File: src/rtl/ldpc_layer_scheduler_if.sv
// Layer descriptor channel from the LDPC layer scheduler to the decoder datapath.
// The master presents one compacted base row per valid/ready handshake.
interface ldpc_layer_scheduler_if #(
  parameter int DMAX    = 6,
  parameter int ROW_W   = 4,
  parameter int COL_W   = 4,
  parameter int SHIFT_W = 6,
  parameter int DEG_W   = 3
);
  logic                    lyr_valid;
  logic                    lyr_ready;
  logic [ROW_W-1:0]        lyr_row;
  logic [DEG_W-1:0]        lyr_deg;
  logic [DMAX*COL_W-1:0]   lyr_col;
  logic [DMAX*SHIFT_W-1:0] lyr_shift;
  logic                    lyr_last;

  modport master (
    output lyr_valid, lyr_row, lyr_deg, lyr_col, lyr_shift, lyr_last,
    input  lyr_ready
  );

  modport slave (
    input  lyr_valid, lyr_row, lyr_deg, lyr_col, lyr_shift, lyr_last,
    output lyr_ready
  );
endinterface

File: src/rtl/ldpc_layer_scheduler.sv
// Layered QC-LDPC schedule sequencer: scans the shift table row by row, compacts
// non-null blocks into DMAX slots and emits one descriptor per layer per iteration.
module ldpc_layer_scheduler #(
  parameter int Z        = 32,
  parameter int DMAX     = 6,
  parameter int ROW_CNT  = 10,
  parameter int COL_CNT  = 10,
  parameter int MAX_ITER = 8,
  parameter int SHIFT_W  = $clog2(Z) + 1,
  parameter int COL_W    = $clog2(COL_CNT),
  parameter int ROW_W    = $clog2(ROW_CNT),
  parameter int IT_W     = $clog2(MAX_ITER + 1),
  parameter int DEG_W    = $clog2(DMAX + 1)
) (
  input  logic                      clk,
  input  logic                      rst,
  input  logic                      cfg_we_i,
  input  logic [ROW_W-1:0]          cfg_row_i,
  input  logic [COL_W-1:0]          cfg_col_i,
  input  logic signed [SHIFT_W-1:0] cfg_shift_i,
  input  logic                      start_i,
  input  logic                      early_stop_i,
  output logic                      busy_o,
  output logic                      done_o,
  output logic [IT_W-1:0]           iter_cnt_o,
  output logic                      deg_err_o,
  ldpc_layer_scheduler_if.master    lyr
);

  typedef enum logic [2:0] {
    ST_IDLE,
    ST_SCAN,
    ST_EMIT,
    ST_CHECK,
    ST_DONE
  } state_t;

  state_t                    state_q;
  logic [ROW_W-1:0]          row_q;
  logic [COL_W-1:0]          col_q;
  logic [DEG_W-1:0]          deg_q;
  logic [IT_W-1:0]           iter_q;
  logic                      busy_q;
  logic                      done_q;
  logic                      deg_err_q;
  logic                      valid_q;
  logic                      last_q;
  logic [COL_W-1:0]          slot_col_q   [DMAX];
  logic signed [SHIFT_W-1:0] slot_shift_q [DMAX];
  logic signed [SHIFT_W-1:0] table_q      [ROW_CNT][COL_CNT];

  logic signed [SHIFT_W-1:0] scan_shift;
  logic                      scan_hit;
  logic                      cfg_ok;

  assign scan_shift = table_q[row_q][col_q];
  // A negative shift (sign bit set) marks an all-zero block.
  assign scan_hit   = ~scan_shift[SHIFT_W-1];
  assign cfg_ok     = cfg_we_i && (32'(cfg_row_i) < ROW_CNT) && (32'(cfg_col_i) < COL_CNT);

  always_ff @(posedge clk) begin
    if (rst) begin
      state_q   <= ST_IDLE;
      row_q     <= '0;
      col_q     <= '0;
      deg_q     <= '0;
      iter_q    <= '0;
      busy_q    <= 1'b0;
      done_q    <= 1'b0;
      deg_err_q <= 1'b0;
      valid_q   <= 1'b0;
      last_q    <= 1'b0;
      for (int k = 0; k < DMAX; k++) begin
        slot_col_q[k]   <= '0;
        slot_shift_q[k] <= '1;
      end
      for (int r = 0; r < ROW_CNT; r++) begin
        for (int c = 0; c < COL_CNT; c++) begin
          table_q[r][c] <= '1;
        end
      end
    end else begin
      done_q <= 1'b0;
      case (state_q)
        ST_IDLE: begin
          if (cfg_ok) begin
            table_q[cfg_row_i][cfg_col_i] <= cfg_shift_i;
          end
          if (start_i) begin
            state_q   <= ST_SCAN;
            row_q     <= '0;
            col_q     <= '0;
            deg_q     <= '0;
            iter_q    <= '0;
            deg_err_q <= 1'b0;
            busy_q    <= 1'b1;
            for (int k = 0; k < DMAX; k++) begin
              slot_col_q[k]   <= '0;
              slot_shift_q[k] <= '1;
            end
          end
        end

        ST_SCAN: begin
          if (scan_hit) begin
            if (deg_q < DEG_W'(DMAX)) begin
              slot_col_q[deg_q]   <= col_q;
              slot_shift_q[deg_q] <= scan_shift;
              deg_q               <= deg_q + 1'b1;
            end else begin
              deg_err_q <= 1'b1;
            end
          end
          if (col_q == COL_W'(COL_CNT - 1)) begin
            col_q   <= '0;
            state_q <= ST_EMIT;
            valid_q <= 1'b1;
            last_q  <= (row_q == ROW_W'(ROW_CNT - 1));
          end else begin
            col_q <= col_q + 1'b1;
          end
        end

        ST_EMIT: begin
          // Everything is frozen until the datapath takes the descriptor.
          if (lyr.lyr_ready) begin
            valid_q <= 1'b0;
            deg_q   <= '0;
            for (int k = 0; k < DMAX; k++) begin
              slot_col_q[k]   <= '0;
              slot_shift_q[k] <= '1;
            end
            if (last_q) begin
              state_q <= ST_CHECK;
            end else begin
              row_q   <= row_q + 1'b1;
              state_q <= ST_SCAN;
            end
          end
        end

        ST_CHECK: begin
          iter_q <= iter_q + 1'b1;
          if (early_stop_i || (iter_q == IT_W'(MAX_ITER - 1))) begin
            state_q <= ST_DONE;
            done_q  <= 1'b1;
          end else begin
            row_q   <= '0;
            state_q <= ST_SCAN;
          end
        end

        ST_DONE: begin
          busy_q  <= 1'b0;
          state_q <= ST_IDLE;
        end

        default: begin
          state_q <= ST_IDLE;
        end
      endcase
    end
  end

  assign busy_o        = busy_q;
  assign done_o        = done_q;
  assign iter_cnt_o    = iter_q;
  assign deg_err_o     = deg_err_q;
  assign lyr.lyr_valid = valid_q;
  assign lyr.lyr_row   = row_q;
  assign lyr.lyr_deg   = deg_q;
  assign lyr.lyr_last  = last_q;

  for (genvar gi = 0; gi < DMAX; gi++) begin : g_slot_pack
    assign lyr.lyr_col[gi*COL_W +: COL_W]       = slot_col_q[gi];
    assign lyr.lyr_shift[gi*SHIFT_W +: SHIFT_W] = slot_shift_q[gi];
  end

endmodule

File: src/flat_wrapper.sv
// flat-port wrapper written by rule: the top's interface ports become plain ports
module ldpc_layer_scheduler_flat 
#(
  parameter int Z        = 32,
  parameter int DMAX     = 6,
  parameter int ROW_CNT  = 10,
  parameter int COL_CNT  = 10,
  parameter int MAX_ITER = 8,
  parameter int SHIFT_W  = $clog2(Z) + 1,
  parameter int COL_W    = $clog2(COL_CNT),
  parameter int ROW_W    = $clog2(ROW_CNT),
  parameter int IT_W     = $clog2(MAX_ITER + 1),
  parameter int DEG_W    = $clog2(DMAX + 1)
)
  (clk, rst, cfg_we_i, cfg_row_i, cfg_col_i, cfg_shift_i, start_i, early_stop_i, busy_o, done_o, iter_cnt_o, deg_err_o, lyr_lyr_valid, lyr_lyr_row, lyr_lyr_deg, lyr_lyr_col, lyr_lyr_shift, lyr_lyr_last, lyr_lyr_ready);
  ldpc_layer_scheduler_if #(.DMAX(DMAX), .ROW_W(ROW_W), .COL_W(COL_W), .SHIFT_W(SHIFT_W), .DEG_W(DEG_W)) lyr_i ();
  input  logic clk;
  input  logic rst;
  input  logic cfg_we_i;
  input  logic [ROW_W-1:0] cfg_row_i;
  input  logic [COL_W-1:0] cfg_col_i;
  input  logic signed [SHIFT_W-1:0] cfg_shift_i;
  input  logic start_i;
  input  logic early_stop_i;
  output logic busy_o;
  output logic done_o;
  output logic [IT_W-1:0] iter_cnt_o;
  output logic deg_err_o;
  output wire logic [$bits(lyr_i.lyr_valid)-1:0] lyr_lyr_valid;
  output wire logic [$bits(lyr_i.lyr_row)-1:0] lyr_lyr_row;
  output wire logic [$bits(lyr_i.lyr_deg)-1:0] lyr_lyr_deg;
  output wire logic [$bits(lyr_i.lyr_col)-1:0] lyr_lyr_col;
  output wire logic [$bits(lyr_i.lyr_shift)-1:0] lyr_lyr_shift;
  output wire logic [$bits(lyr_i.lyr_last)-1:0] lyr_lyr_last;
  input wire logic [$bits(lyr_i.lyr_ready)-1:0] lyr_lyr_ready;
  assign lyr_lyr_valid = lyr_i.lyr_valid;
  assign lyr_lyr_row = lyr_i.lyr_row;
  assign lyr_lyr_deg = lyr_i.lyr_deg;
  assign lyr_lyr_col = lyr_i.lyr_col;
  assign lyr_lyr_shift = lyr_i.lyr_shift;
  assign lyr_lyr_last = lyr_i.lyr_last;
  assign lyr_i.lyr_ready = lyr_lyr_ready;
  ldpc_layer_scheduler #(.Z(Z), .DMAX(DMAX), .ROW_CNT(ROW_CNT), .COL_CNT(COL_CNT), .MAX_ITER(MAX_ITER), .SHIFT_W(SHIFT_W), .COL_W(COL_W), .ROW_W(ROW_W), .IT_W(IT_W), .DEG_W(DEG_W)) u_core (.clk(clk), .rst(rst), .cfg_we_i(cfg_we_i), .cfg_row_i(cfg_row_i), .cfg_col_i(cfg_col_i), .cfg_shift_i(cfg_shift_i), .start_i(start_i), .early_stop_i(early_stop_i), .busy_o(busy_o), .done_o(done_o), .iter_cnt_o(iter_cnt_o), .deg_err_o(deg_err_o), .lyr(lyr_i));
endmodule
File: config.mk
export PLATFORM = ihp-sg13g2
export DESIGN_NAME = ldpc_layer_scheduler_flat
export DESIGN_NICKNAME = d
export VERILOG_FILES = /design/src/rtl/ldpc_layer_scheduler_if.sv /design/src/rtl/ldpc_layer_scheduler.sv /design/src/flat_wrapper.sv
export SDC_FILE = /design/constraint.sdc
export NUM_CORES = 1
export LEC_CHECK = 0
export ABC_AREA = 1
export ABC_CLOCK_PERIOD_IN_PS = 4200
export BUFFER_PORTS_ARGS = -buffer_cell sg13g2_buf_4
export CAP_MARGIN = 20
export CELL_PAD_IN_SITES_DETAIL_PLACEMENT = 2
export CELL_PAD_IN_SITES_GLOBAL_PLACEMENT = 2
export CORE_MARGIN = 35
export CORE_UTILIZATION = 43
export CTS_CLUSTER_DIAMETER = 50
export DETAILED_ROUTE_END_ITERATION = 7
export PLACE_DENSITY = 0.9
export SYNTH_ARGS = -nofsm -noshare
export SYNTH_HDL_FRONTEND = slang
export SYNTH_SLANG_ARGS = --single-unit
File: constraint.sdc
create_clock -name clk -period 4.2 [get_ports clk]
set_input_delay 0 -clock clk [delete_from_list [all_inputs] [get_ports clk]]
set_output_delay 0 -clock clk [all_outputs]
set_load 0.02 [all_outputs]
# --- After elaboration in Yosys (flattened, before gate mapping) ---
# Memories as Yosys holds them, arrays and structs flattened. A register that Yosys moved wholly into a read port is not among the register bits.
# Index checks and enable logic that the tools add are counted.
op_classes:
  n_addsub: 4
  magnitude_cmp: 6
  n_eq_ne: 15
  muxes: 88
  bitwise_logic: 27
  reduce_logical: 24
ops:
  columns: ["operator", "count"]
  rows:
  - ["two-way mux 60 bit", 3]
  - ["two-way mux 6 bit", 16]
  - ["two-way mux 4 bit", 21]
  - ["OR reduction 60 bit", 1]
  - ["two-way mux 3 bit", 10]
  - ["two-way mux 1 bit", 27]
  - ["binary-select mux 6 bit (select 4 bit)", 1]
  - ["demux 6 bit (select 4 bit)", 1]
  - ["bitwise OR 1 bit", 24]
  - ["case mux 4 bit (2 select lines)", 2]
  - ["adder 4 x 1 -> 4 bit (second input constant)", 3]
  - ["!= test 2 bit (second input constant)", 6]
  - ["case mux 3 bit (4 select lines)", 1]
  - ["case mux 4 bit (3 select lines)", 1]
  - ["greater-or-equal comparator 5 bit (second input constant)", 2]
  - ["NOT 4 -> 5 bit", 2]
  - ["AND reduction 5 bit", 2]
  - ["case mux 3 bit (3 select lines)", 1]
  - ["== test 4 bit (second input constant)", 2]
  - ["less-than comparator 4 bit (second input constant)", 2]
  - ["AND reduction 2 bit", 4]
  - ["nonzero test 2 bit", 4]
  - ["== test 3 x 2 -> 1 bit (second input constant)", 2]
  - ["case mux 1 bit (2 select lines)", 3]
  - ["18 further kinds", 23]
totals:
  ff_bits: 23
  ram_bits: 660
  input_bits: 20
  out_inout_bits: 76
  wordCells: 177
  memories: 3
mem_list:
  columns: ["name", "depth", "word_bits", "rd", "rd_clocked_by_memory_dff", "write_ports", "line_no", "text"]
  rows:
  - ["u_core.table_q", 10, 60, 1, 1, 10, "ldpc_layer_scheduler.sv:50", "logic signed [SHIFT_W-1:0] table_q [ROW_CNT][COL_CNT];"]
  - ["u_core.slot_shift_q", 6, 6, 6, 0, 6, "ldpc_layer_scheduler.sv:49", "logic signed [SHIFT_W-1:0] slot_shift_q [DMAX];"]
  - ["u_core.slot_col_q", 6, 4, 6, 0, 6, "ldpc_layer_scheduler.sv:48", "logic [COL_W-1:0] slot_col_q [DMAX];"]

# --- Depth between registers and ports, before layout ---
# Gate-level depths: netlist of run 1.
logic_depth:
  ltp_word: 10
  ltp_mapped: 21

# --- Worst setup path after synthesis of run 1 ---
# OpenSTA, ideal clock, no wires.
synth_path:
  path_kind: "register -> register"
  from: "reg with a tool-made name"
  to: "mem u_core.slot_shift_q[0][3]"
  t_arrival_ns: 1.532
  required_ns: 4.080
  path_slack_ns: 2.547
  stages_incl_launch_ff: 18
  n_path_buf: 8
  path_cell_list: "dfrbpq_1 -> buf_16 -> buf_16 -> nor2_2 -> buf_8 -> buf_16 -> buf_16 -> buf_16 -> buf_16 -> buf_16 -> a22oi_1 -> nand2b_1 -> nand3_1 -> a21oi_2 -> nand4_1 -> a21oi_2 -> nand2_1 -> nor2b_2"
synth_lines:
  columns: ["element", "line_no"]
  rows:
  - ["end, declared", "ldpc_layer_scheduler.sv:49"]

==> flow_metrics.tcl, run 1 <==
set metrics [dict create \
    outcome "finished, violations left" \
    violations "fanout limit" \
    cp-start-kind "flip-flop" \
    die_w_microns 449 \
    grt_pass1_wl_mm 308 \
    boundaryPins 96 \
    ys_warn_count 3 \
    cp-end-kind "flip-flop" \
    start_util_pct 43.6 \
    report.final.setup_viol 0 \
    path_class "reg -> reg" \
    clock-skew-final_ns 0.0188 \
    h-tree-depth 5 \
    path_common_cell "nand2_1" \
    ys_seq_area_share_pct 54.6 \
    rsz0062_at_grt "false" \
    num_tap_cells 0 \
    port_buffers 95 \
    crit_buf_inv 5 \
    clk_path_buf_depth 4 \
    cts_setup_buffers 0 \
    clock_latency_ns 0.42 \
    avgSynthCellArea_sq_um 16.7 \
    antenna_found_initial 0 \
    timing.setup.tns_ns 0 \
    synth_area_leaders "dfrbpq_1 (55%), a22oi_1 (13%), inv_1 (5.9%)" \
    crit_chain "buf_1 -> buf_1 -> buf_1 -> buf_1 -> nand2_1 -> nand2_1 -> nand2_1 -> nand2_1 -> nand3_1 -> nand2_1 -> nand2_1 -> nor2_1 -> nor2b_1 -> nand2_2 -> nand3_1 -> nor3_2 -> buf_1 -> nand2_1 -> nor2b_2" \
    synth_commonest_cells "a22oi_1 (725), dfrbpq_1 (687), inv_1 (665)" \
    diodes 0 \
    wl_per_cell_microns 45.9 \
    rows 99 \
    grt_pass1_vias 33400 \
    die_area_sq_um 201000 \
    powerDensity_nw_per_um2 263 \
    clockPowerShare_pct 48.8 \
    arrival_ns 3.97 \
    seqPwrFrac_pct 41.2 \
    synth.most_common_cell "a22oi_1" \
    drtIter0Drc 2730 \
    final-max-slew-violation-count 0 \
    yosys.area.top_type "dfrbpq_1" \
    drt_first_pass_iters 7 \
    nFillCells 8538 \
    max_slew_margin_pct 69.0 \
    power_frac_comb_pct 10.0 \
    p_int_uw 15100 \
    track_usage_pct 13.5 \
    drc 0 \
    hp-class "in -> reg" \
    utilization_pct 52.6 \
    areaGrowthSynthToFinish_pct 20.7 \
    period_share_pct 87.8 \
    synthCells 3685 \
    ys_types 33 \
    fin_crit_ns 3.69 \
    vias 33300 \
    max_cap_viol_count 0 \
    core_sq_um 142000 \
    hold_violations 0 \
    worst_ep_required_time_ns 4.48 \
    cts_root_buf "buf_16" \
    grt_max_degree 17 \
    synth-seq-cells 687 \
    power_switching_uw 4470 \
    irDropWorstVdd_v 0.0109 \
    drive_above_1_share_pct 12.2 \
    cts_buffers 169 \
    synthFlopType "dfrbpq_1" \
    swShare_pct 22.8 \
    p_leak_uw 4.64 \
    synth_top_area_share_pct 54.6 \
    max_stage_delay_ns 0.53 \
    worstMarginPinSlew_ns 0.778 \
    cts.sinks 687 \
    viasPerCell 7.09 \
    wirelength_mm 216 \
    final_nets 4636 \
    path_delay_family "simple AND/OR/NAND/NOR gates" \
    grt-ovfl-total 0 \
    cts.reportedPaths.clkPinSlew_ns 0.02 \
    fanout_violations 1 \
    dp_hpwl_mm 128 \
    crit_slowest_cell "nand3_1" \
    antenna_left 0 \
    die_h_microns 449 \
    cp_max_fo 8 \
    max_freq_mhz 271 \
    synthesis.area_sq_um 61700 \
    gp_congestion 0.477 \
    cts_tree "built" \
]
==> routing by layer <==
metal,wire length (microns),track usage (%)
Metal2,114000,35.9
Metal3,81800,18.2
Metal4,18600,1.42
Metal5,771,0.0651
==> logic make-up after synthesis <==
kind of cell | count (synthesis) | share of synthesized area [%]
buffers and inverters | 1012 | 14.1
AND/OR/NAND/NOR | 848 | 12.2
AO/OA/AOI/OAI | 1137 | 19.1
flip-flops | 687 | 54.6
other | 1 | 0.0118
==> path summary, 6_finish.rpt <==
path                                       startpoint  slack (ns)                                 endpoint  cells after the start
hold reg to reg   u_core.table_q[1][52]$_SDFFCE_PN1P_        0.29      u_core.table_q[1][52]$_SDFFCE_PN1P_                      2
setup reg to reg                            flip-flop        0.51  u_core.slot_shift_q[1][3]$_SDFFCE_PN1P_                     19
hold / removal                           cfg_row_i[0]        0.08       u_core.table_q[2][9]$_SDFFCE_PN1P_                      4
setup / recovery                            flip-flop        0.51  u_core.slot_shift_q[1][3]$_SDFFCE_PN1P_                     19
==> state kept, by name, indices dropped and copies added (netlist names), 3 cells and up, named ones only <==
| name | cells |
|---|---|
| u_core.col_q | 4 |
| u_core.iter_cnt_o | 4 |
| u_core.lyr.lyr_deg | 3 |
| u_core.lyr.lyr_row | 4 |
| u_core.slot_col_q | 24 |
| u_core.slot_shift_q | 36 |
| u_core.state_q | 3 |
| u_core.table_q | 600 |
==> cell usage in the layout (no fill, tap or decap) <==
cell type and instances:
nor3_1 75, buf_4 95, nor2_1 129, inv_2 37
nand2b_1 16, nor3_2 10, inv_4 13, and2_1 13
buf_1 295, a22oi_1 725, buf_8 15, nor2b_2 30
nor4_2 1, nor4_1 3, inv_8 2, a221oi_1 15
nand4_1 1, nand3_1 109, nand2_1 267, o21ai_1 163
nand3b_1 6, nand2_2 12, dlygate4sd3_1 10, nor2_2 163
a21o_1 10, inv_1 686, a21oi_2 6, buf_2 6
buf_16 182, dfrbpq_1 687, nor2b_1 12, a21oi_1 218
tiehi 687, or4_1 1
==> cell type report <==
cell class | instances | area (sq um) | area share, %
timing repair buffer | 406 | 3740 | 5.02
multi-input combinational | 1985 | 19300 | 25.9
tie | 687 | 4990 | 6.70
clock inverter | 58 | 415 | 0.558
inverter | 680 | 3760 | 5.06
clock buffer | 197 | 8610 | 11.6
sequential | 687 | 33700 | 45.2
==> worst reg2reg max path: cells and delay by family, from the launching register on <==
kind                   cells  stage delay, ns
buffers and inverters      5            1.17
and+or+nand+nor           14            2.05
DFF                        1            0.34
==> power by group through the flow <==
stage / registers, uW / logic (uW) / clock network [uW]
6_report: 8070 / 1960 / 9570
5_1_grt: 8070 / 2100 / 9790
4_1_cts: 8060 / 1860 / 9500
3_5_place_dp: 8120 / 1740 / 0
3_3_place_gp: 8110 / 1700 / 0
2_1_floorplan: 8110 / 1240 / 0
==> through the flow <==
step / total power [uW] / cells / hold slack [ns] / setup WS (ns) / instance area, sq um
after floorplan: 9350 / 4371 / 0.134 / 2.55 / 66700
after global placement: 9810 / 4435 / 0.216 / 0.994 / 65300
after detailed placement: 9850 / 4435 / 0.233 / 0.883 / 65300
after CTS: 19400 / 4700 / 0.00935 / 0.559 / 74500
after global routing: 20000 / 4700 / 0.0218 / 0.273 / 74500
final: 19600 / 4700 / 0.0845 / 0.512 / 74500
==> what timing repair did <==
action                                  CTS  global route
endpoints found under the setup margin    0             0
gates resized for setup                   0             0
endpoints found under the hold margin    30             0
hold buffers                             10             0
(Power assumes the default switching activity.)
==> inputs of run 2 (changes only) <==
Settings changed: CORE_ASPECT_RATIO set to 0.75.
==> run 2 against run 1 <==
Effect of this change: the run still ends with fanout limit unresolved; clock skew shrank 0.0047 ns; clock power down 23%; combinational power hardly changed.
==> flow_metrics.tcl, run 2 (synthesis results as in run 1) <==
set metrics [dict create \
    outcome "finished, violations left" \
    violations "fanout limit" \
    clk_path_buf_depth 3 \
    cts_setup_buffers 0 \
    drive_above_1_share_pct 10.9 \
    cts_resized 0 \
    die_h_microns 398 \
    core_sq_um 142000 \
    layout_commonest_cell "a22oi_1" \
    start_util_pct 43.4 \
    top_register "u_core.table_q" \
    p_leak_uw 4.75 \
    whs_path_depth 3 \
    antenna_left 0 \
    max_freq_mhz 258 \
    wirelength_mm 209 \
    dp_hpwl_mm 132 \
    rows 86 \
    wl_per_cell_microns 45.1 \
    gp_congestion 0.461 \
    grt_pass1_vias 32700 \
    cp_max_fo 8 \
    report.final.setup_viol 0 \
    powerDensity_nw_per_um2 241 \
    utilization_pct 50.8 \
    reg_top3 "u_core.table_q x600, u_core.slot_shift_q x36, u_core.slot_col_q x24" \
    cts_root_buf "buf_16" \
    worstMarginPinSlew_ns 1.09 \
    max_slew_margin_pct 56.7 \
    cp-start-kind "flip-flop" \
    viasPerCell 6.91 \
    rsz0062_at_grt "false" \
    grt_pass1_wl_mm 298 \
    fanout_violations 1 \
    grt_max_degree 17 \
    min_from "cfg_shift_i[4]" \
    largest_register_ff_count 600 \
    timing.setup.tns_ns 0 \
    topRoutingLayerUsed "Metal5" \
    port_buffers 95 \
    antenna_found_initial 1 \
    grt-ovfl-total 0 \
    wl_metal2_mm 104 \
    cts.reportedPaths.clkPinSlew_ns 0.03 \
    final_cell_mix "a22oi_1 (725), inv_1 (687), dfrbpq_1 (687), tiehi (687), buf_1 (301)" \
    clock_latency_ns 0.37 \
    arrival_ns 4.12 \
    path_class "reg -> reg" \
    hold_violations 0 \
    cts_buffers 120 \
    boundaryPins 96 \
    irDropWorstVdd_v 0.0127 \
    route.metal4.wl_mm 13.0 \
    fin_crit_ns 3.88 \
    hp-class "in -> reg" \
    cts_tree "built" \
    design_area_sq_um 72100 \
    drc 0 \
    areaGrowthSynthToFinish_pct 16.9 \
    period_share_pct 92.3 \
    max_cap_viol_count 0 \
    drt_first_pass_iters 5 \
    die_w_microns 507 \
    h-tree-depth 4 \
    vias 32100 \
    cp-end-kind "flip-flop" \
    final-max-slew-violation-count 0 \
    clock-skew-final_ns 0.0140 \
    drtIter0Drc 2547 \
    worst_ep_required_time_ns 4.44 \
    die_area_sq_um 202000 \
    cts.sinks 687 \
    track_usage_pct 13.0 \
    wl_metal3_mm 91.2 \
    placed_cell_area_sq_um 65300 \
    final_nets 4594 \
    num_tap_cells 0 \
    r2r_cells 19 \
]
-- run 2: cell count changes in the layout (fill, tap and decap cells not counted), moves of 2 or more --
cell / previous run / this run
buf_1: 295 / 301
buf_8: 15 / 13
inv_2: 37 / 25
buf_16: 182 / 132
inv_4: 13 / 8
-- run 2: path summary, 6_finish.rpt --
kind / endpoint / slack [ns]
max: u_core.slot_shift_q[3][1]$_SDFFCE_PN1P_ / 0.32
min: u_core.table_q[2][46]$_SDFFCE_PN1P_ / 0.09
max reg2reg: u_core.slot_shift_q[3][1]$_SDFFCE_PN1P_ / 0.32
min reg2reg: u_core.table_q[7][45]$_SDFFCE_PN1P_ / 0.29
-- run 2: area by class of cell --
cell class	count	area, sq um
fill	8747	69900
clock inverter	42	279
tie	687	4990
inverter	680	3760
timing repair buffer	413	3800
multi-input combinational	1985	19300
sequential	687	33700
antenna	1	5.44
clock buffer	145	6290
-- run 2: critical path, stage by stage (launching register included) --
cell      delay (ns)
dfrbpq_1        0.30
buf_1           0.28
buf_1           0.32
buf_1           0.23
buf_1           0.18
nand2_1         0.10
nand3_1         0.06
nand2_1         0.13
nand2_1         0.07
nand2_1         0.08
nor2_1          0.10
nor2_1          0.08
nor2_1          0.09
nand3_1         0.13
nand2_2         0.10
nand3_1         0.43
nor3_2          0.47
buf_1           0.29
nand2_1         0.17
nor2b_2         0.14
-- run 2: where the power goes --
part	switching, uW	total, uW	internal, uW
combinational	1510	1970	465
sequential	31.7	8060	8030
clock	2500	7330	4830
-- run 2: per-stage QoR --
step	hold WS, ns	total power, uW	setup slack [ns]	std cells
after detailed placement	0.243	9860	0.792	4442
after global placement	0.232	9820	0.968	4442
final	0.0909	17400	0.322	4640
after floorplan	0.134	9350	2.55	4371
after global routing	0.0148	17700	0.114	4640
after CTS	0.0139	17100	0.490	4639
-- run 2: layer usage --
metal   GRT usage, %  vias to the layer above
Metal3          20.5                     1586
Metal2          31.7                    16300
Metal1             -                    14100
Metal5        0.0549                        -
Metal4         0.834                       39
-- run 2: what timing repair did --
item / CTS / global route
endpoints found under the hold margin: 23 / 0
hold buffers: 10 / 0
endpoints found under the setup margin: 0 / 0
==> inputs of run 3 (changes only) <==
Settings changed: ABC_CLOCK_PERIOD_IN_PS 4200 to 3910, CORE_UTILIZATION 43 to 30, PLACE_DENSITY 0.9 to 0.67.
Clock period 4.2 ns to 3.91 ns, I/O delays scaled along.
==> run 3 against run 2 <==
Effect of this change: the run still ends with fanout limit unresolved; maximum frequency grew 16%; register-to-register slack improved by 0.24 ns; total power rose by 20%; final cell count rose by 1.4%; non-clock buffer count increased by 11.
==> flow_metrics.tcl, run 3 (synthesis results as in run 1) <==
set metrics [dict create \
    outcome "finished, violations left" \
    violations "fanout limit" \
    cts_tree "built" \
    fin_crit_ns 3.35 \
    worst_ep_required_time_ns 4.20 \
    final_nets 4647 \
    clk_path_buf_depth 4 \
    wl_per_cell_microns 38.9 \
    drc 0 \
    h-tree-depth 5 \
    timing.setup.tns_ns 0 \
    drive_above_1_share_pct 12.2 \
    grt_pass1_wl_mm 263 \
    hold_violations 0 \
    diodes 0 \
    wl_metal2_mm 88.2 \
    cts_setup_buffers 0 \
    largest_register_ff_count 600 \
    cts.reportedPaths.clkPinSlew_ns 0.02 \
    route.metal4.wl_mm 1.84 \
    fin_hold_ws_ns 0.0810 \
    p_leak_uw 8.41 \
    rows 103 \
    rsz0062_at_grt "false" \
    antenna_left 0 \
    period_share_pct 85.6 \
    fanout_violations 1 \
    grt_max_degree 17 \
    clock_latency_ns 0.43 \
    start_util_pct 30.3 \
    port_buffers 95 \
    final_cell_mix "a22oi_1 (725), dfrbpq_1 (687), tiehi (687)" \
    layout_commonest_cell "a22oi_1" \
    cts.sinks 687 \
    dp_hpwl_mm 140 \
    cts_buffers 162 \
    wirelength_mm 183 \
    wl_metal3_mm 92.7 \
    die_h_microns 463 \
    drtIter0Drc 1275 \
    num_tap_cells 0 \
    swShare_pct 21.5 \
    vias 28100 \
    grt-ovfl-total 0 \
    worst_slack_ns 0.563 \
    max_cap_viol_count 0 \
    final-max-slew-violation-count 0 \
    report.final.setup_viol 0 \
    topRoutingLayerUsed "Metal5" \
    worstMarginPinSlew_ns 0.969 \
    clockPowerShare_pct 48.6 \
    areaGrowthSynthToFinish_pct 21.1 \
    p_int_uw 16300 \
    top_register "u_core.table_q" \
    cp-start-kind "flip-flop" \
    grt_pass1_vias 31400 \
    path_class "reg -> reg" \
    cp_max_fo 8 \
    gp_congestion 0.458 \
    hp-class "in -> reg" \
    boundaryPins 96 \
    drt_first_pass_iters 4 \
    max_freq_mhz 299 \
    power_frac_comb_pct 9.7 \
    powerDensity_nw_per_um2 279 \
    track_usage_pct 8.42 \
    core_sq_um 204000 \
    reg_top3 "u_core.table_q x600, u_core.slot_shift_q x36, u_core.slot_col_q x24" \
    die_area_sq_um 275000 \
    irDropWorstVdd_v 0.0187 \
    max_slew_margin_pct 61.4 \
    nFillCells 13700 \
    antenna_found_initial 0 \
    cts_root_buf "buf_16" \
    die_w_microns 594 \
    seqPwrFrac_pct 41.6 \
    cp-end-kind "flip-flop" \
    clock-skew-final_ns 0.0196 \
    arrival_ns 3.64 \
    power_switching_uw 4480 \
    viasPerCell 5.97 \
    dp_slack_ns 0.560 \
    total_power_uw 20800 \
]
## run 3: cell types whose count changed in the layout (fill, tap and decap cells not counted)
| cell | previous run | this run |
|---|---|---|
| buf_4 | 96 | 98 |
| buf_16 | 132 | 183 |
| dlygate4sd3_1 | 10 | 14 |
| buf_8 | 13 | 17 |
| inv_2 | 25 | 22 |
| antennanp | 1 | 0 |
| buf_2 | 6 | 17 |
| inv_4 | 8 | 14 |
| inv_1 | 687 | 686 |
| buf_1 | 301 | 295 |
## run 3: cell type report
cell class | instances | area, sq um | share of cell area, %
clock inverters | 44 | 318 | 0.425
inverters | 680 | 3760 | 5.04
clock buffers | 200 | 8700 | 11.7
tie cells | 687 | 4990 | 6.68
repair buffers | 424 | 3950 | 5.28
flip-flops and latches | 687 | 33700 | 45.1
multi-input cells | 1985 | 19300 | 25.8
## run 3: power groups by stage
stage,Sequential (uW),Clock [uW],Combinational [uW]
after floorplan,8710,0,1330
after global placement,8720,0,1970
final,8660,10100,2020
after global routing,8660,10500,2230
after CTS,8660,10200,2010
after detailed placement,8720,0,1980
## run 3: critical path, cell delays in order (launching register included)
cell	delay, ns
dfrbpq_1	0.23
buf_1	0.20
buf_1	0.26
buf_1	0.30
buf_1	0.23
buf_1	0.22
a21oi_1	0.07
o21ai_1	0.05
nand3_1	0.18
nand3_1	0.26
nor2b_1	0.16
nand3_1	0.18
a21oi_1	0.22
nor2_1	0.15
nor2b_1	0.29
nand2_1	0.11
nor2b_2	0.11
## run 3: repair_timing
action | in CTS | in global routing
hold buffers | 14 | 0
hold endpoints to repair | 46 | 0
resized for setup | 0 | 0
## run 3: final timing paths
kind,to,from,slack [ns],depth (start not counted)
max,u_core.slot_shift_q[2][1]$_SDFFCE_PN1P_,flip-flop,0.56,16
min reg2reg,u_core.table_q[5][57]$_SDFFCE_PN1P_,u_core.table_q[5][57]$_SDFFCE_PN1P_,0.29,2
max reg2reg,u_core.slot_shift_q[2][1]$_SDFFCE_PN1P_,flip-flop,0.56,16
min,u_core.table_q[9][11]$_SDFFCE_PN1P_,cfg_row_i[1],0.08,4
## run 3: per-layer routing
metal | up-vias | global-route usage [%]
Metal2 | 13600 | 18.0
Metal3 | 274 | 15.7
Metal4 | 7 | 0.0637
Metal5 | - | 0.0366
Metal1 | 14300 | -
## run 3: metrics by stage
step / area [sq um] / utilization, % / instances
2_1_floorplan: 66700 / - / 4371
3_3_place_gp: 65400 / 32.1 / 4449
3_5_place_dp: 65400 / 32.1 / 4449
4_1_cts: 74700 / 36.7 / 4707
5_1_grt: 74700 / 36.7 / 4707
6_report: 74700 / 36.7 / 4707
